### src/rtl/lsu_pkg.sv
// Shared definitions for the load/store unit: MemOp codes, FSM encoding and the latched request record.
package lsu_pkg;

  localparam int unsigned XLEN = 32;
  localparam int unsigned BE_W = XLEN / 8;
  localparam int unsigned OP_W = 3;

  // MemOp codes shared with the data memory and the controller
  localparam logic [OP_W-1:0] MEMOP_W  = 3'b000;
  localparam logic [OP_W-1:0] MEMOP_H  = 3'b001;
  localparam logic [OP_W-1:0] MEMOP_HU = 3'b010;
  localparam logic [OP_W-1:0] MEMOP_B  = 3'b011;
  localparam logic [OP_W-1:0] MEMOP_BU = 3'b100;

  typedef enum logic [1:0] {
    S_IDLE = 2'd0,
    S_REQ  = 2'd1,
    S_WAIT = 2'd2,
    S_DONE = 2'd3
  } lsu_state_e;

  typedef struct packed {
    logic            we;
    logic [OP_W-1:0] op;
    logic [1:0]      addr_lo;
    logic [XLEN-1:0] pc;
  } lsu_req_t;

  // Expand byte enables to a bit mask so disabled lanes read as zero.
  function automatic logic [XLEN-1:0] be_mask(input logic [BE_W-1:0] be);
    return {{8{be[3]}}, {8{be[2]}}, {8{be[1]}}, {8{be[0]}}};
  endfunction

endpackage

### src/rtl/load_store_unit_if.sv
// Word-wide req/gnt/rvalid data-memory port between the load/store unit and the data memory.
interface load_store_unit_if;
  import lsu_pkg::*;

  logic            mem_req;
  logic            mem_we;
  logic [BE_W-1:0] mem_be;
  logic [XLEN-1:0] mem_addr;
  logic [XLEN-1:0] mem_wdata;
  logic            mem_gnt;
  logic            mem_rvalid;
  logic [XLEN-1:0] mem_rdata;

  modport master (
    output mem_req, mem_we, mem_be, mem_addr, mem_wdata,
    input  mem_gnt, mem_rvalid, mem_rdata
  );

  modport slave (
    input  mem_req, mem_we, mem_be, mem_addr, mem_wdata,
    output mem_gnt, mem_rvalid, mem_rdata
  );

endinterface

### src/rtl/lsu_align.sv
// Combinational lane logic: byte enables, store replication, misalignment and load extraction/extension.
module lsu_align
  import lsu_pkg::*;
(
  input  logic [OP_W-1:0] op_i,
  input  logic [1:0]      addr_lo_i,
  input  logic [XLEN-1:0] wd_i,
  input  logic [XLEN-1:0] rdata_i,
  output logic [BE_W-1:0] be_c,
  output logic [XLEN-1:0] wdata_c,
  output logic            misalign_c,
  output logic            valid_op_c,
  output logic [XLEN-1:0] rd_c
);

  logic [15:0] lane_h;
  logic [7:0]  lane_b;

  always_comb begin
    be_c       = '0;
    wdata_c    = '0;
    misalign_c = 1'b0;
    valid_op_c = 1'b1;
    rd_c       = '0;
    lane_h     = addr_lo_i[1] ? rdata_i[31:16] : rdata_i[15:0];
    lane_b     = rdata_i[7:0];

    case (addr_lo_i)
      2'd0:    lane_b = rdata_i[7:0];
      2'd1:    lane_b = rdata_i[15:8];
      2'd2:    lane_b = rdata_i[23:16];
      default: lane_b = rdata_i[31:24];
    endcase

    case (op_i)
      MEMOP_W: begin
        be_c       = 4'b1111;
        wdata_c    = wd_i;
        misalign_c = (addr_lo_i != 2'd0);
        rd_c       = rdata_i;
      end
      MEMOP_H, MEMOP_HU: begin
        be_c       = addr_lo_i[1] ? 4'b1100 : 4'b0011;
        wdata_c    = {2{wd_i[15:0]}};
        misalign_c = addr_lo_i[0];
        rd_c       = (op_i == MEMOP_H) ? {{16{lane_h[15]}}, lane_h} : {16'd0, lane_h};
      end
      MEMOP_B, MEMOP_BU: begin
        be_c    = BE_W'(4'b0001) << addr_lo_i;
        wdata_c = {4{wd_i[7:0]}};
        rd_c    = (op_i == MEMOP_B) ? {{24{lane_b[7]}}, lane_b} : {24'd0, lane_b};
      end
      default: valid_op_c = 1'b0;
    endcase
  end

endmodule

### src/rtl/load_store_unit.sv
// MEM-stage load/store initiator: one access per request on a req/gnt/rvalid port, stalling the pipe until done.
module load_store_unit
  import lsu_pkg::*;
(
  input  logic              clk,
  input  logic              reset,
  input  logic              req_valid,
  input  logic              req_we,
  input  logic [OP_W-1:0]   MemOp,
  input  logic [XLEN-1:0]   Addr,
  input  logic [XLEN-1:0]   PC,
  input  logic [XLEN-1:0]   DM_WD,
  output logic              busy,
  output logic              done,
  output logic [XLEN-1:0]   DM_RD,
  output logic              exc_adel,
  output logic              exc_ades,
  load_store_unit_if.master mem
);

  lsu_state_e      state_q, state_d;
  lsu_req_t        req_q, req_d;
  logic            busy_q, busy_d;
  logic            done_q, done_d;
  logic [XLEN-1:0] dm_rd_q, dm_rd_d;
  logic            exc_adel_q, exc_adel_d;
  logic            exc_ades_q, exc_ades_d;
  logic            mem_req_q, mem_req_d;
  logic            mem_we_q, mem_we_d;
  logic [BE_W-1:0] mem_be_q, mem_be_d;
  logic [XLEN-1:0] mem_addr_q, mem_addr_d;
  logic [XLEN-1:0] mem_wdata_q, mem_wdata_d;

  logic [OP_W-1:0] align_op;
  logic [1:0]      align_addr_lo;
  logic [BE_W-1:0] be_c;
  logic [XLEN-1:0] wdata_c;
  logic            misalign_c;
  logic            valid_op_c;
  logic [XLEN-1:0] rd_c;

  // Decode the incoming request while idle, the latched one afterwards (load extraction in WAIT).
  assign align_op      = (state_q == S_IDLE) ? MemOp      : req_q.op;
  assign align_addr_lo = (state_q == S_IDLE) ? Addr[1:0]  : req_q.addr_lo;

  lsu_align u_align (
    .op_i       (align_op),
    .addr_lo_i  (align_addr_lo),
    .wd_i       (DM_WD),
    .rdata_i    (mem.mem_rdata),
    .be_c       (be_c),
    .wdata_c    (wdata_c),
    .misalign_c (misalign_c),
    .valid_op_c (valid_op_c),
    .rd_c       (rd_c)
  );

  always_comb begin
    state_d     = state_q;
    req_d       = req_q;
    dm_rd_d     = dm_rd_q;
    exc_adel_d  = exc_adel_q;
    exc_ades_d  = exc_ades_q;
    mem_be_d    = mem_be_q;
    mem_addr_d  = mem_addr_q;
    mem_wdata_d = mem_wdata_q;

    case (state_q)
      S_IDLE: begin
        if (req_valid) begin
          req_d       = '{we: req_we, op: MemOp, addr_lo: Addr[1:0], pc: PC};
          dm_rd_d     = '0;
          exc_adel_d  = 1'b0;
          exc_ades_d  = 1'b0;
          mem_be_d    = be_c;
          mem_addr_d  = {Addr[XLEN-1:2], 2'b00};
          mem_wdata_d = wdata_c;
          if (misalign_c) begin
            exc_adel_d = !req_we;
            exc_ades_d = req_we;
            state_d    = S_DONE;
          end else if (!valid_op_c) begin
            state_d = S_DONE;
          end else begin
            state_d = S_REQ;
          end
        end
      end
      S_REQ: begin
        if (mem.mem_gnt) state_d = req_q.we ? S_DONE : S_WAIT;
      end
      S_WAIT: begin
        if (mem.mem_rvalid) begin
          dm_rd_d = rd_c;
          state_d = S_DONE;
        end
      end
      S_DONE:  state_d = S_IDLE;
      default: state_d = S_IDLE;
    endcase

    // Status and request strobes are registered copies of the next state.
    busy_d    = (state_d != S_IDLE);
    done_d    = (state_d == S_DONE);
    mem_req_d = (state_d == S_REQ);
    mem_we_d  = (state_d == S_REQ) && req_d.we;
  end

  always_ff @(posedge clk) begin
    if (reset) begin
      state_q     <= S_IDLE;
      req_q       <= '0;
      busy_q      <= 1'b0;
      done_q      <= 1'b0;
      dm_rd_q     <= '0;
      exc_adel_q  <= 1'b0;
      exc_ades_q  <= 1'b0;
      mem_req_q   <= 1'b0;
      mem_we_q    <= 1'b0;
      mem_be_q    <= '0;
      mem_addr_q  <= '0;
      mem_wdata_q <= '0;
    end else begin
      state_q     <= state_d;
      req_q       <= req_d;
      busy_q      <= busy_d;
      done_q      <= done_d;
      dm_rd_q     <= dm_rd_d;
      exc_adel_q  <= exc_adel_d;
      exc_ades_q  <= exc_ades_d;
      mem_req_q   <= mem_req_d;
      mem_we_q    <= mem_we_d;
      mem_be_q    <= mem_be_d;
      mem_addr_q  <= mem_addr_d;
      mem_wdata_q <= mem_wdata_d;
    end
  end

  assign busy          = busy_q;
  assign done          = done_q;
  assign DM_RD         = dm_rd_q;
  assign exc_adel      = exc_adel_q;
  assign exc_ades      = exc_ades_q;
  assign mem.mem_req   = mem_req_q;
  assign mem.mem_we    = mem_we_q;
  assign mem.mem_be    = mem_be_q;
  assign mem.mem_addr  = mem_addr_q;
  assign mem.mem_wdata = mem_wdata_q;

`ifndef SYNTHESIS
  // Store log on the grant cycle; disabled lanes print as zero.
  always_ff @(posedge clk) begin
    if (!reset && state_q == S_REQ && req_q.we && mem.mem_gnt)
      $display("%d@%h: *%h <= %h", $time, req_q.pc, mem_addr_q, mem_wdata_q & be_mask(mem_be_q));
  end
`endif

endmodule

### src/flat_wrapper.sv
// flat-port wrapper written by rule: the top's interface ports become plain ports
module load_store_unit_flat import lsu_pkg::*;
  (clk, reset, req_valid, req_we, MemOp, Addr, PC, DM_WD, busy, done, DM_RD, exc_adel, exc_ades, mem_mem_req, mem_mem_we, mem_mem_be, mem_mem_addr, mem_mem_wdata, mem_mem_gnt, mem_mem_rvalid, mem_mem_rdata);
  load_store_unit_if mem_i ();
  input  logic clk;
  input  logic reset;
  input  logic req_valid;
  input  logic req_we;
  input  logic [OP_W-1:0] MemOp;
  input  logic [XLEN-1:0] Addr;
  input  logic [XLEN-1:0] PC;
  input  logic [XLEN-1:0] DM_WD;
  output logic busy;
  output logic done;
  output logic [XLEN-1:0] DM_RD;
  output logic exc_adel;
  output logic exc_ades;
  output wire logic [$bits(mem_i.mem_req)-1:0] mem_mem_req;
  output wire logic [$bits(mem_i.mem_we)-1:0] mem_mem_we;
  output wire logic [$bits(mem_i.mem_be)-1:0] mem_mem_be;
  output wire logic [$bits(mem_i.mem_addr)-1:0] mem_mem_addr;
  output wire logic [$bits(mem_i.mem_wdata)-1:0] mem_mem_wdata;
  input wire logic [$bits(mem_i.mem_gnt)-1:0] mem_mem_gnt;
  input wire logic [$bits(mem_i.mem_rvalid)-1:0] mem_mem_rvalid;
  input wire logic [$bits(mem_i.mem_rdata)-1:0] mem_mem_rdata;
  assign mem_mem_req = mem_i.mem_req;
  assign mem_mem_we = mem_i.mem_we;
  assign mem_mem_be = mem_i.mem_be;
  assign mem_mem_addr = mem_i.mem_addr;
  assign mem_mem_wdata = mem_i.mem_wdata;
  assign mem_i.mem_gnt = mem_mem_gnt;
  assign mem_i.mem_rvalid = mem_mem_rvalid;
  assign mem_i.mem_rdata = mem_mem_rdata;
  load_store_unit u_core (.clk(clk), .reset(reset), .req_valid(req_valid), .req_we(req_we), .MemOp(MemOp), .Addr(Addr), .PC(PC), .DM_WD(DM_WD), .busy(busy), .done(done), .DM_RD(DM_RD), .exc_adel(exc_adel), .exc_ades(exc_ades), .mem(mem_i));
endmodule
### config.mk
export PLATFORM = asap7
export DESIGN_NAME = load_store_unit_flat
export DESIGN_NICKNAME = d
export VERILOG_FILES = /design/src/rtl/lsu_pkg.sv /design/src/rtl/load_store_unit_if.sv /design/src/rtl/lsu_align.sv /design/src/rtl/load_store_unit.sv /design/src/flat_wrapper.sv
export SDC_FILE = /design/constraint.sdc
export NUM_CORES = 1
export LEC_CHECK = 0
export BUFFER_PORTS_ARGS = -buffer_cell BUFx2_ASAP7_75t_R
export CAP_MARGIN = 10
export CORE_MARGIN = 3
export CORE_UTILIZATION = 40
export CORNER = TC
export CTS_CLUSTER_SIZE = 40
export DETAILED_ROUTE_END_ITERATION = 6
export PLACE_DENSITY = 0.73
export SYNTH_ARGS = -nofsm -noshare
export SYNTH_HDL_FRONTEND = slang
export SYNTH_SLANG_ARGS = --single-unit
### constraint.sdc
# times in ps, capacitances in fF
create_clock -name clk -period 450 [get_ports clk]
set_input_delay 45 -clock clk [delete_from_list [all_inputs] [get_ports clk]]
set_output_delay 45 -clock clk [all_outputs]
set_load 2 [all_outputs]
Word-level counts from Yosys, hierarchy flattened
Index checks and enable logic that the tools add are counted.

Add/subtract/negate cells: 0. $mul: 0. Div/mod/pow operators: 0. $lt $le $gt $ge: 0. Equal/unequal tests: 13. Shift operators: 1. Mux-type cells: 26. Bitwise operators: 0. Reductions and logical operators: 13.

Operators with widths (number): $pmux 32 s3 (2); $mux 32 (4); $mux 38 (2); $pmux 32 s2 (1); $pmux 8 s3 (1); $mux 16 (1); $mux 2 (6); $pmux 4 s3 (1); $eq 2x2->1 const B (4); $pmux 2 s4 (1); $eq 2x1->1 const B (3); $eq 3x2->1 const B (2); $reduce_bool 2->1 (3); $reduce_or 5->1 (1); $logic_not 2->1 (2); $mux 1 (4); $mux 4 (1); $ne 2x2->1 const B (2); $reduce_or 2->1 (2); $shl 1x2->4 const A (1); $eq 3x1->1 const B (1); $eq 3x3->1 const B (1); $logic_not 3->1 (1); $mux 3 (1); other kinds (5) (5).

Register bits after elaboration: 144. Latch bits: 0. Bits in writable memories: 0. Memory bits (read-only): 0. Word-level logic and storage cells: 68. Memories: 0.

Depth between registers and ports, before layout
Gate-level depths: netlist of the first run.

Word-level depth: 11. Mapped depth: 10. Mapped depth without buffers: 7.

By module
A second synthesis of the first run with hierarchy kept.

Cells, all modules: 785. Area total of the unflattened synthesis: 94.464 um2.

Modules (own cells, without submodules): load_store_unit (times used 1, cells each 546, area each 70.334 um2); lsu_align (times used 1, cells each 239, area each 24.130 um2).

Worst setup path before layout of the first run
No wires, ideal clock.

Kind: flip-flop to flip-flop. Start: register u_core.state_q[1]. End: register u_core.dm_rd_q[30], in the netlist u_core.DM_RD[30]. Arrival time: 314.0 ps. Required time: 432.3 ps. Slack: 118.3 ps. Stages on the path, launching flop included: 10. Period minus slack after synthesis: 331.7 ps. Path through: DFFHQNx1 > NAND2x2 > BUFx6f > NOR2x2 > OR5x1 > OA31x2 > AO31x2 > BUFx12f > AOI21x1 > AO21x2.

Longest elaborated chain between the ends: 8. Elaborated cells on any way between the ends: 25. Those cells by class: eq/ne (9); mux (9); reduce/logical (7).

Ends and longest elaborated chain: start, declared (line load_store_unit.sv:21) `lsu_state_e state_q, state_d;`; start signal, assigned (line load_store_unit.sv:124) `state_q <= state_d;`; $logic_not 2->1 (line load_store_unit.sv:43, load_store_unit.sv:44, load_store_unit.sv:68); $mux 2 (line load_store_unit.sv:44) `assign align_addr_lo = (state_q == S_IDLE) ? Addr[1:0] : req_q.addr_lo;`; $eq 2x2->1 (tied with other cells) (line lsu_align.sv:28) `case (addr_lo_i)`; $pmux 8 s3 (line lsu_align.sv:28); $mux 32 (line lsu_align.sv:51) `rd_c = (op_i == MEMOP_B) ? {{24{lane_b[7]}}, lane_b} : {24'd0, lane_b};`; $pmux 32 s3 (line lsu_align.sv:35) `case (op_i)`; $mux 32 (line load_store_unit.sv:93) `if (mem.mem_rvalid) begin`; $pmux 32 s2 (line load_store_unit.sv:68) `case (state_q)`; end signal, assigned (line load_store_unit.sv:128) `dm_rd_q <= dm_rd_d;`; end, declared (line load_store_unit.sv:25) `logic [XLEN-1:0] dm_rd_q, dm_rd_d;`.

Parallel ways exist; a longest one is shown, timed or not. The select of a mux whose other input is x is not followed. A chain may end at the register's enable or synchronous reset.

Worst setup path in the final report of the first run
Start: register u_core.state_q[1]. End: register u_core.mem_wdata_q[27], in the netlist u_core.mem.mem_wdata[27].

Longest elaborated chain between the ends: 5. Elaborated cells on any way between the ends: 11. Those cells by class: eq/ne (4); mux (2); reduce/logical (5).

Ends and longest elaborated chain: $logic_not 2->1 (*) (line load_store_unit.sv:43, load_store_unit.sv:68); $mux 3 (line load_store_unit.sv:43) `assign align_op = (state_q == S_IDLE) ? MemOp : req_q.op;`; $eq 3x2->1 (tied with other cells) (line lsu_align.sv:35); $reduce_or 2->1 (line lsu_align.sv:35); $pmux 32 s3 (line lsu_align.sv:35); end signal, assigned (line load_store_unit.sv:135) `mem_wdata_q <= mem_wdata_d;`; end, declared (line load_store_unit.sv:32) `logic [XLEN-1:0] mem_wdata_q, mem_wdata_d;`.

Mark *: on every way between the ends. The rest lies on a longest branch, timed or not.

==> out/summary.md, run 1 <==
The synthesized design spends more area on one cell type than any other, namely DFFHQNx1. STA classifies the critical path startpoint as a register. TritonCTS built the clock tree. The tools report the starting utilization of the core area as 0.4079. The slowest cell on the critical path was DFFHQNx1. Routability-driven placement finished with a final weighted congestion of 0.5516.

The clock period could shrink to 408.5 ps. Hold timing on the final database bottoms out at a slack of 2.679 ps. Walking the worst path, the cells encountered are NAND2x2 > NAND2x1 > NAND2x1 > AND2x2 > BUFx3 > NAND2x1 > AOI221x1.

In this run the core area contains 52 standard-cell rows. For the worst setup path, the data required time is 503 ps. The number of stages on the worst setup path was 7; the post-synthesis cell count was 632. The critical path class is reg -> reg. For the pin with the worst max-slew slack, the measured transition is 155.9 ps. The count of nets left with antenna violations once routing finished came out at 0. Average wire length per cell after detail routing: 2.522 um.

Detailed placement finished with a half-perimeter wire length of 1.953 mm. CTS built an H-tree with a depth of 3. The sequential element share of the synthesized area was 0.4001; the number of input and output port buffers inserted was 208. Leaving out fill and tap cells, the most frequent cells in the layout are BUFx2, INVx1, DFFHQNx1.

Clock tree synthesis selected as its root buffer the cell BUFx4. The first detailed-routing pass took 3 iterations. The count of final hold-check violations is 0. Summing every instance area after synthesis gives 81.63 um^2. Die boundary height: 20.29 um.

Across the run, the number of max-cap violations was 0. The kind of path behind the tightest hold check is in -> reg. The commonest non-fill, non-tap cell in the layout was BUFx2. The logs give 0 for the antenna diode count and 0.5128 for the worst-case headroom to the max-slew limit. The layout overhead on the synthesized area works out to 25.31%.

Number of cells traversed by the worst hold path: 3. The number of DRC markers after the initial detailed-route iteration was 161; the share of Yosys cell area claimed by the top area cell type was 0.4001. The number of global-route vias before repair came out at 6269.

At the worst endpoint, the arrival time is 461 ps. The horizontal extent of the die was 20.29 um; the post-route setup TNS was 0 ps. For the DRC violation count after routing, the log shows 0.

Derived from the worst setup path, the maximum achievable clock frequency is 2448 MHz. The power density relative to cell area is 10880 nW/um^2. Broken down by cell family, the worst path's largest delay share belongs to simple AND/OR/NAND/NOR gates.

Each instance of the synthesized netlist takes up on average 0.1292 um^2. The logs give 0.06956 for the total track usage and 970 for the post-layout instance count excluding filler cells. The most repeated library cell on the critical path was NAND2x1. The flow ran to the end, and the final reports show no timing, DRC or antenna violations.

The total clock buffers created by CTS is 9. Pin placement for this block handled 243 I/O pins. Along the worst path, the maximum fanout reaches 20. The total vias in the final route is 6556. After detailed routing, the number of vias per cell comes to 6.759. The buffering stage count on the worst path with inverters included is 1, and the number of different library cells in the post-synthesis netlist is 38. The final cycle utilization of the critical path is 0.9078, and the sum of overflow across all layers after global routing is 0. For the worst flop-to-flop path, the logic depth is 7. The largest single stage delay on the critical path is 81 ps. The tools report the source-to-sink clock delay at the later pin of the worst-skew pair as 69 ps.

The worst-case clock skew was 5.621 ps; the total number of yosys warnings was 1. After clock tree synthesis, the clock-pin slew on the worst setup and hold paths is 33 ps. The number of buffers on the longest clock path is 2.

The number of placed instances, taps included, is 909. The pin count of the biggest net entering global routing is 49. The setup-violating endpoint count in the final report came out at 0. Number of filler cells placed in the layout: 1045. IR analysis of the VDD net gives a maximum drop of 0.003205 V. The core utilization of the finished layout is 0.5111. The smallest setup slack after layout is 41.51 ps, and the area enclosed by the die boundary is 411.5 um^2.

The share of final-layout standard cells stronger than drive strength 1 was 0.4804; the total clock sinks was 112. Setup repair after global routing left no endpoint under its margin. In the post-synthesis netlist, the biggest area contributors are DFFHQNx1, OA211x2, AOI221x1, INVx1, AO21x1.

OpenSTA, run right after detailed placement, puts the worst setup slack at 46.76 ps. After synthesis the netlist holds a flip-flop and latch count of 112. Type of element capturing the critical path: a register. The floorplan step defined a core boundary enclosing 200.2 um^2.

The run gives 86.71 nW as the leakage power. The first global-routing pass estimated 3.540 mm of wire. Count of pins over their slew limit: 0. Wires add up to 2.446 mm. After the last flow step, the layout net total stands at 998.
==> cells by family after synthesis <==
logic type                Yosys count  synth area share
xor gates and xnor gates            1          0.001965
and+or+nand+nor                   150            0.1649
DFF                               112            0.4001
other                               1         0.0005358
AOI/OAI and AO/OA                 208            0.3233
buffers and inverters             160            0.1093
==> tightest hold or removal path, delay by kind of cell <==
| kind | cells | cell delay [ps] |
|---|---|---|
| AO/OA/AOI/OAI | 1 | 14 |
| buffers and inverters | 1 | 16 |
| AND/OR/NAND/NOR | 1 | 12 |
==> power by group <==
part	internal, mW	total (mW)	switching (mW)
combinational	0.233	0.537	0.304
sequential	0.382	0.406	0.0242
clock	0.0628	0.170	0.107
total	0.678	1.11	0.435
==> per-stage QoR <==
step | power (mW) | area, um^2
2_1_floorplan | 0.8504 | 81.68
3_3_place_gp | 0.9505 | 96.93
3_5_place_dp | 0.9524 | 96.93
4_1_cts | 1.117 | 101.7
5_1_grt | 1.156 | 102.3
6_report | 1.113 | 102.3
==> cell usage after synthesis <==
master and n:
AND3x1 20, AOI211x1 2, AO22x1 8, AO221x1 10, AO21x1 45, AO222x2 6
AOI21x1 28, NOR2x1 10, AOI221x1 25, BUFx6f 4, OR2x2 36, AND3x2 1
DFFHQNx1 112, NAND3x1 1, TIELOx1 1, OR4x1 2, AO32x1 10, NAND2x2 1
AND2x4 1, BUFx3 4, OAI21x1 1, NOR2x2 1, AOI22x1 9, INVx1 114
AND2x2 26, OR5x1 1, AO31x2 2, XNOR2x2 1, OA21x2 5, OA31x2 1
BUFx12f 1, AO21x2 10, OA211x2 46, BUFx2 36, NAND2x1 41, AND4x1 1
BUFx5 1, OR3x1 8
==> worst paths after layout <==
kind | from | to | slack, ps
worst max-delay path | u_core.state_q[1] | u_core.mem.mem_wdata[27] | 42
worst max register to register | u_core.state_q[1] | u_core.mem.mem_wdata[27] | 42
worst min-delay path | DM_WD[29] | u_core.mem.mem_wdata[29] | 3
worst min register to register | u_core.mem.mem_wdata[30] | u_core.mem.mem_wdata[30] | 61
==> state kept, by name, summed over array words and instances (netlist names) <==
name	flops
u_core.DM_RD	32
u_core.mem.mem_wdata	32
u_core.mem.mem_addr	30
u_core.req_q	6
u_core.mem.mem_be	4
u_core.state_q	2
u_core.busy	1
u_core.done	1
u_core.exc_adel	1
u_core.exc_ades	1
u_core.mem.mem_req	1
u_core.mem.mem_we	1
==> routing by layer <==
layer  vias to the layer above  GRT usage  routed length (um)
M2                        3346     0.1276                 794
M1                        2617          -                   -
M5                           0    0.05228                 287
M4                         151    0.05230                 374
M6                           0          0                   0
M3                         442     0.1162                 989
M7                           -          0                   0
==> layout make-up <==
| class | instances | area [um^2] | area share |
|---|---|---|---|
| repair buffers | 263 | 19.44 | 0.1900 |
| well taps | 104 | 3.033 | 0.02965 |
| inverters | 114 | 4.986 | 0.04875 |
| clock inverters | 5 | 0.7582 | 0.007412 |
| flip-flops and latches | 112 | 32.66 | 0.3193 |
| tie cells | 2 | 0.08748 | 0.0008552 |
| multi-input cells | 359 | 40.01 | 0.3911 |
| clock buffers | 11 | 1.327 | 0.01297 |
==> repair_timing <==
item                                   CTS  global route
hold buffers                            37             8
setup buffers                            0             0
resized for setup                        0             0
endpoints found under the hold margin   37             8
No activity file was read; power rests on OpenSTA's default activity.
==> run 2, diff against run 1 <==
--- a/config.mk
+++ b/config.mk
@@ -13,6 +13,7 @@
 export CTS_CLUSTER_SIZE = 40
 export DETAILED_ROUTE_END_ITERATION = 6
 export PLACE_DENSITY = 0.73
+export RECOVER_POWER = 100
 export SYNTH_ARGS = -nofsm -noshare
 export SYNTH_HDL_FRONTEND = slang
 export SYNTH_SLANG_ARGS = --single-unit
==> out/summary.md, run 2 (synthesis gave the netlist of run 1 again) <==
The data required time at the worst endpoint was 503 ps (about the same); the max-cap violation count was 0 (unchanged). The final wirelength came out at 2.442 mm (-0.16%). The slowest stage of the critical path belongs to the cell DFFHQNx1. The detailed-route vias per instance works out to 6.708 (-0.75%). The number of buffers on the longest clock path was 2 (unchanged); the transition time of the tightest slew-check pin was 156.1 ps (+0.1602 ps). The cell depth of the worst flop-to-flop path came out at 7 (unchanged). Critical path class: reg -> reg. The setup-violating endpoint count in the final report was 0 (unchanged); the wire length the detailed router placed on M2 was 796 um (+0.25%). Leaving out fill and tap cells, the most frequent cell in the layout is BUFx2. The clock slew at the register clock pins of the worst setup and hold paths came out at 33 ps (about the same). Critical path launch point type: a register. The DRC violation count after routing was 0 (unchanged); the sum of overflow across all layers after global routing was 0 (unchanged).

The pin count of the biggest net entering global routing was 49 (unchanged). The maximum achievable frequency was 2416 MHz (-1.3%); the layout overhead on the synthesized area was 25.11%. The buffering stage count on the worst path with inverters included works out to 1 (unchanged).

In this design, the largest share of critical-path delay is due to simple AND/OR/NAND/NOR gates. The total area of multi-input combinational cells is 39.95 um^2 (-0.15%), and the post-route setup TNS is 0 ps (unchanged). The detailed-routing iteration count for the pre-antenna-repair pass is 4 (+1). The cell sitting at the root of the clock tree is a BUFx4.

Most repeated library cell on the critical path: NAND2x1. STA classifies the critical path endpoint as a register. The M3 wirelength from detailed routing is 982 um (-0.71%), and the total length of routed M4 wires is 374 um (unchanged). The antenna diode count was 0 (unchanged).

The final net count came out at 998 (unchanged). The number of DRC markers after the initial detailed-route iteration was 175 (+8.7%). For the worst-case clock skew, the log shows 5.733 ps (+0.1125 ps).

TritonCTS built the clock tree. The tools report the total number of placement rows as 52 (unchanged). The share of final-layout standard cells stronger than drive strength 1 came out at 0.4792 (-0.001155).

The top-level port count is 243 (unchanged), and the M2 usage is 0.1276 (unchanged). The number of stages on the worst setup path was 7 (unchanged). The leakage power was 86.42 nW (-0.34%). M4 track demand over resource: 0.05230 (unchanged). The highest ir drop seen on vdd is 0.003173 V (-1.0%).

Setup repair after global routing left no endpoint under its margin. For the count of final hold-check violations, the log shows 0 (unchanged). Layer with the highest usage after global routing: M2. The run finished with clean final reports. M3 usage in global routing: 0.1162 (unchanged). The placer congestion estimate was 0.5516 (unchanged).

The count of pins over their slew limit was 0 (unchanged); the number of H-tree levels was 3 (unchanged). The data arrival at the endpoint of the critical path is 467 ps (+5 ps). The critical path goes through NAND2x2 > NAND2x1 > NAND2x1 > AND2x2 > BUFx2 > NAND2x1 > AOI221x1. The logs give 46.76 ps (unchanged) for the pre-CTS setup slack and 102.1 um^2 (-0.16%) for the post-route cell area.

The logs give 96.93 um^2 (unchanged) for the placed standard-cell area and 411.5 um^2 (unchanged) for the area enclosed by the die boundary. Number of filler cells placed in the layout: 1047 (+0.19%). Final cycle utilization of the critical path: 0.9198 (+0.01208).

The tools report the remaining antenna violation count after routing as 0 (unchanged). Final worst hold slack: 2.539 ps (-0.1398 ps). The sum of internal, switching and leakage power is 1.110 mW (-0.27%), and the die boundary height is 20.29 um (unchanged). The top fanout value on the critical path works out to 20 (unchanged). The placed wire-length estimate after detailed placement is 1.953 mm (unchanged). The total clock buffers created by CTS was 9 (unchanged); the total vias in the final route was 6507 (-0.75%). The average wire length per cell after detail routing is 2.518 um (-0.16%). The source-to-sink clock delay at the later pin of the worst-skew pair was 69 ps (about the same); the worst-case headroom to the max-slew limit was 0.5123 (about the same).

Leaving out fill and tap cells, the most frequent cells in the layout are BUFx2, INVx1, DFFHQNx1. The smallest setup slack after layout is 36.07 ps (-5.435 ps), and the maximum single-stage delay on the critical path is 81 ps (about the same). The shortest period the worst path allows is 413.9 ps (+5.435 ps), and the wire length of the first global-routing pass is 3.540 mm (unchanged).

The area used by sequential logic in the layout is 32.66 um^2 (unchanged), and the number of cells traversed by the worst hold path is 3 (unchanged). The tools report the core area as 200.2 um^2 (unchanged). The run gives 112 (unchanged) as the total clock sinks. The power density relative to cell area works out to 10870 nW/um^2 (-0.11%).

The min-delay analysis places its worst path in the category in -> reg. The starting utilization of the core area is 0.4079 (unchanged), and the horizontal extent of the die is 20.29 um (unchanged). The total track usage was 0.06956 (unchanged); the number of global-route vias before repair was 6269 (unchanged). The number of input and output port buffers inserted works out to 208 (unchanged).
==> run 2: cell count changes in the layout (fill, tap and decap cells not counted) <==
cell / previous run / this run
BUFx6f: 2 / 1
BUFx3: 8 / 6
NOR2x2: 1 / 0
NOR2x1: 10 / 11
BUFx2: 253 / 256
==> run 2: final cells by class <==
class                           instances  share of cell area
Multi-Input combinational cell        359              0.3911
Timing Repair Buffer                  263              0.1893
Inverter                              114             0.04882
Sequential cell                       112              0.3198
Clock inverter                          5            0.007423
Clock buffer                           11             0.01299
Tap cell                              104             0.02969
Tie cell                                2           0.0008565
==> run 2: final timing paths <==
| path | start | to | slack [ps] |
|---|---|---|---|
| setup / recovery | u_core.state_q[1] | u_core.mem.mem_wdata[27] | 36 |
| hold reg to reg | u_core.mem.mem_wdata[30] | u_core.mem.mem_wdata[30] | 61 |
| setup reg to reg | u_core.state_q[1] | u_core.mem.mem_wdata[27] | 36 |
| hold / removal | DM_WD[29] | u_core.mem.mem_wdata[29] | 3 |
==> run 2: worst register-to-register path: cells and delay by family, from the launching register on <==
kind | cells | stage delay, ps
AO/OA/AOI/OAI | 1 | 17
buffers and inverters | 1 | 60
flip-flops | 1 | 81
AND/OR/NAND/NOR | 5 | 241
==> run 2: metrics by stage <==
stage                       util  std cells
after floorplan                -        633
after global placement    0.4843        909
after detailed placement  0.4843        909
after CTS                 0.5082        962
after global routing      0.5103        970
final                     0.5103        970
==> run 2: metal layers <==
| layer | up-vias | part of all wire |
|---|---|---|
| M1 | 2617 | - |
| M2 | 3302 | 0.33 |
| M3 | 435 | 0.40 |
| M4 | 153 | 0.15 |
| M5 | 0 | 0.12 |
| M6 | 0 | 0 |
| M7 | - | 0 |
==> run 2: where the power goes <==
| part | switching [mW] | internal [mW] |
|---|---|---|
| Clock | 0.107 | 0.0628 |
| Sequential | 0.0242 | 0.382 |
| Combinational | 0.303 | 0.231 |
| Total | 0.434 | 0.676 |
==> run 2: repair_timing <==
action | 4_1_cts | 5_1_grt
gates resized for setup | 0 | 0
hold endpoints to repair | 37 | 8
setup buffers | 0 | 0
endpoints found under the setup margin | 0 | 0
hold buffers | 37 | 8
==> run 3, diff against run 2 <==
--- a/config.mk
+++ b/config.mk
@@ -5,14 +5,16 @@
 export SDC_FILE = /design/constraint.sdc
 export NUM_CORES = 1
 export LEC_CHECK = 0
+export ABC_AREA = 1
+export ABC_CLOCK_PERIOD_IN_PS = 450
 export BUFFER_PORTS_ARGS = -buffer_cell BUFx2_ASAP7_75t_R
 export CAP_MARGIN = 10
-export CORE_MARGIN = 3
+export CORE_MARGIN = 1
 export CORE_UTILIZATION = 40
 export CORNER = TC
 export CTS_CLUSTER_SIZE = 40
 export DETAILED_ROUTE_END_ITERATION = 6
-export PLACE_DENSITY = 0.73
+export PLACE_DENSITY = 0.72
 export RECOVER_POWER = 100
 export SYNTH_ARGS = -nofsm -noshare
 export SYNTH_HDL_FRONTEND = slang
==> out/summary.md, run 3 <==
The total clock sinks is 112 (unchanged), and the clock slew at the register clock pins of the worst setup and hold paths is 36 ps (+3 ps). Post-layout instance count excluding filler cells: 1060 (+9.3%). The worst hold path begins at DM_WD[4]. The buffering stage count on the worst path with inverters included works out to 3 (+2). The detailed-route vias per instance is 6.433 (-4.1%). The sequential element share of the synthesized area was 0.3722 (-0.02785). The wire length of the first global-routing pass came out at 3.214 mm (-9.2%). The number of H-tree levels was 3 (unchanged); the die boundary height was 16.81 um (-17%). The logs give 93.56 nW (+8.3%) for the leakage power and 0.003013 V (-5.0%) for the highest ir drop seen on vdd. The max-cap violation count is 0 (unchanged), and the power density relative to cell area is 10130 nW/um^2 (-6.8%).

Launch point of the worst reg-to-reg path: u_core.state_q[0]. For the DRC violation count after routing, the log shows 0 (unchanged). The number of buffers on the longest clock path came out at 2 (unchanged).

The tools report the source-to-sink clock delay at the later pin of the worst-skew pair as 70 ps (+2 ps). The number of DRC markers after the initial detailed-route iteration is 135 (-23%). For the placer congestion estimate, the log shows 0.5665 (+2.7%).

For the sum of overflow across all layers after global routing, the log shows 0 (unchanged). The run gives 6819 (+4.8%) as the total vias in the final route. The tools report the total track usage as 0.08806 (+0.01851).

Core area: 214.9 um^2 (+7.4%). The post-route cell area was 109.9 um^2 (+7.6%); the final cycle utilization of the critical path was 0.9151 (-0.004742). Slowest cell on the critical path: INVx1. The total number of yosys warnings is 1 (unchanged), and the flop and latch count out of synthesis is 112 (unchanged). The top fanout value on the critical path is 35 (+75%), and the number of input and output port buffers inserted is 208 (unchanged).

The total clock buffers created by CTS is 9 (unchanged), and the shortest period the worst path allows is 411.8 ps (-2.134 ps). The remaining antenna violation count after routing was 0 (unchanged); the layout overhead on the synthesized area was 25.23% (about the same). The share of Yosys cell area claimed by the top area cell type was 0.3722 (-0.02785); the maximum single-stage delay on the critical path was 125 ps (+44 ps).

STA classifies the critical path startpoint as a register. The critical path is of the reg -> reg type. The library cells used most frequently in the layout, excluding fill and tap cells, are BUFx2, INVx1, DFFHQNx1. The antenna diode count was 0 (unchanged); the number of global-route vias before repair was 6575 (+4.9%). The area enclosed by the die boundary came out at 282.6 um^2 (-31%). The starting utilization of the core area was 0.4082 (about the same); the worst-case headroom to the max-slew limit was 0.1168 (-0.3955). The synthesized design spends more area on one cell type than any other, namely DFFHQNx1.

Area used by sequential logic in the layout: 32.66 um^2 (unchanged). The cell with the most instances after synthesis is INVx1. Launching element of the worst setup path: u_core.state_q[0].

CTS placed an instance of BUFx4 at the clock tree root. The horizontal extent of the die was 16.81 um (-17%). By area the synthesized netlist is led by DFFHQNx1, AOI21x1, OA21x2, INVx1, NAND2x1. M2 usage: 0.1934 (+0.06573). The flow ran to the end, and the final reports show no timing, DRC or antenna violations. The data arrival at the endpoint of the critical path was 473 ps (+6 ps). The tools report the number of filler cells placed in the layout as 1143 (+9.2%). The top-level port count was 243 (unchanged); the post-synthesis async set-or-reset flop share was 0 (unchanged). The placed wire-length estimate after detailed placement is 1.512 mm (-23%), and the cell count after placement is 995 (+9.5%).

The logs give 0.04422 (-0.008077) for the M4 track demand over resource and 0.1593 (+0.04314) for the M3 usage in global routing. The transition time of the tightest slew-check pin is 282.6 ps (+126.5 ps). The logs give 0 (unchanged) for the count of final hold-check violations and 4 (unchanged) for the detailed-routing iteration count for the pre-antenna-repair pass. The tools report the total number of placement rows as 54 (+3.8%). In the synthesized netlist the dominant register cell turns out to be DFFHQNx1. For the final net count, the log shows 1084 (+8.6%). Data required time at the worst endpoint: 512 ps (+9 ps). The sum of internal, switching and leakage power was 1.113 mW (+0.32%). The pin count of the biggest net entering global routing came out at 59 (+20%). The tools report the placed standard-cell area as 103.5 um^2 (+6.8%).

The number of different library cells in the post-synthesis netlist is 32 (-16%). Layer with the highest usage after global routing: M2. The run gives 6.656 ps (+0.9222 ps) as the worst-case clock skew. The critical path goes through BUFx2 > AND3x1 > INVx1 > NOR2x1 > INVx1 > OA211x2 > AND2x2 > AND2x2.

The average footprint of a synthesized cell came out at 0.1234 um^2 (-4.5%). The post-route setup TNS was 0 ps (unchanged); the count of pins over their slew limit was 0 (unchanged). The maximum achievable frequency was 2428 MHz (+0.52%). Setup repair after global routing left no endpoint under its margin.

TritonCTS built the clock tree. The run gives 711 (+13%) as the post-synthesis cell count. The total area of multi-input combinational cells is 44.34 um^2 (+11%), and the number of gates resized after CTS is 0 (unchanged). On the critical path the largest part of the delay comes from buffers and inverters. The path class of the tightest hold or removal check is in -> reg. The average wire length per cell after detail routing was 1.937 um (-23%).

Commonest non-fill, non-tap cell in the layout: BUFx2. The share of final-layout standard cells stronger than drive strength 1 works out to 0.4160 (-0.06325). The type of element capturing the critical path was a register. In the synthesized netlist, the cells that appear most often are INVx1, DFFHQNx1, OA21x2, AOI21x1, NAND2x1.

The tools report the area of the mapped netlist as 87.74 um^2 (+7.5%). The tools report the final wirelength as 2.053 mm (-16%). Final worst hold slack: 3.121 ps (+0.5814 ps). The setup-violating endpoint count in the final report is 0 (unchanged).
-- run 3: report_power, final --
part           total (mW)  switching (mW)  internal, mW
Clock               0.204           0.111        0.0927
Combinational       0.516           0.319         0.197
Sequential          0.394          0.0197         0.374
-- run 3: worst paths after layout --
path,to,slack [ps],cells after the start
hold / removal,u_core.mem.mem_wdata[12],3,3
setup / recovery,u_core.mem.mem_we,38,8
hold reg to reg,u_core.mem.mem_be[1],60,1
setup reg to reg,u_core.mem.mem_we,38,8
-- run 3: tightest hold or removal path: stages --
cell      delay [ps]
BUFx2             18
AOI22x1           13
AOI221x1          14
-- run 3: through the flow --
step,utilization,setup WS [ps]
global route,0.5112,18.56
CTS,0.5106,50.24
finish,0.5112,38.21
floorplan,-,114.3
global placement,0.4815,57.88
detailed placement,0.4815,57.87
-- run 3: repair_timing --
action,in CTS,in global routing
hold endpoints to repair,43,5
setup buffers,0,0
hold buffers,44,5
-- run 3: layout make-up --
| class | count | share of cell area |
|---|---|---|
| well taps | 108 | 0.02866 |
| repair buffers | 272 | 0.1834 |
| multi-input cells | 406 | 0.4035 |
| clock buffers | 12 | 0.01738 |
| clock inverters | 4 | 0.01035 |
| tie cells | 2 | 0.0007962 |
| flip-flops and latches | 112 | 0.2972 |
| inverters | 144 | 0.05865 |
-- run 3: cells by family after synthesis --
group / after synthesis / synth area share
AO/OA/AOI/OAI: 256 / 0.3446
flip-flops: 112 / 0.3722
other: 1 / 0.0004985
buffers and inverters: 192 / 0.1206
AND/OR/NAND/NOR: 150 / 0.1620
-- run 3: per-layer routing --
layer  wire, um  vias to the layer above
M7            0                        -
M6            0                        0
M5          148                        0
M4          231                      140
M3          887                      416
M2          785                     3487
M1            -                     2776
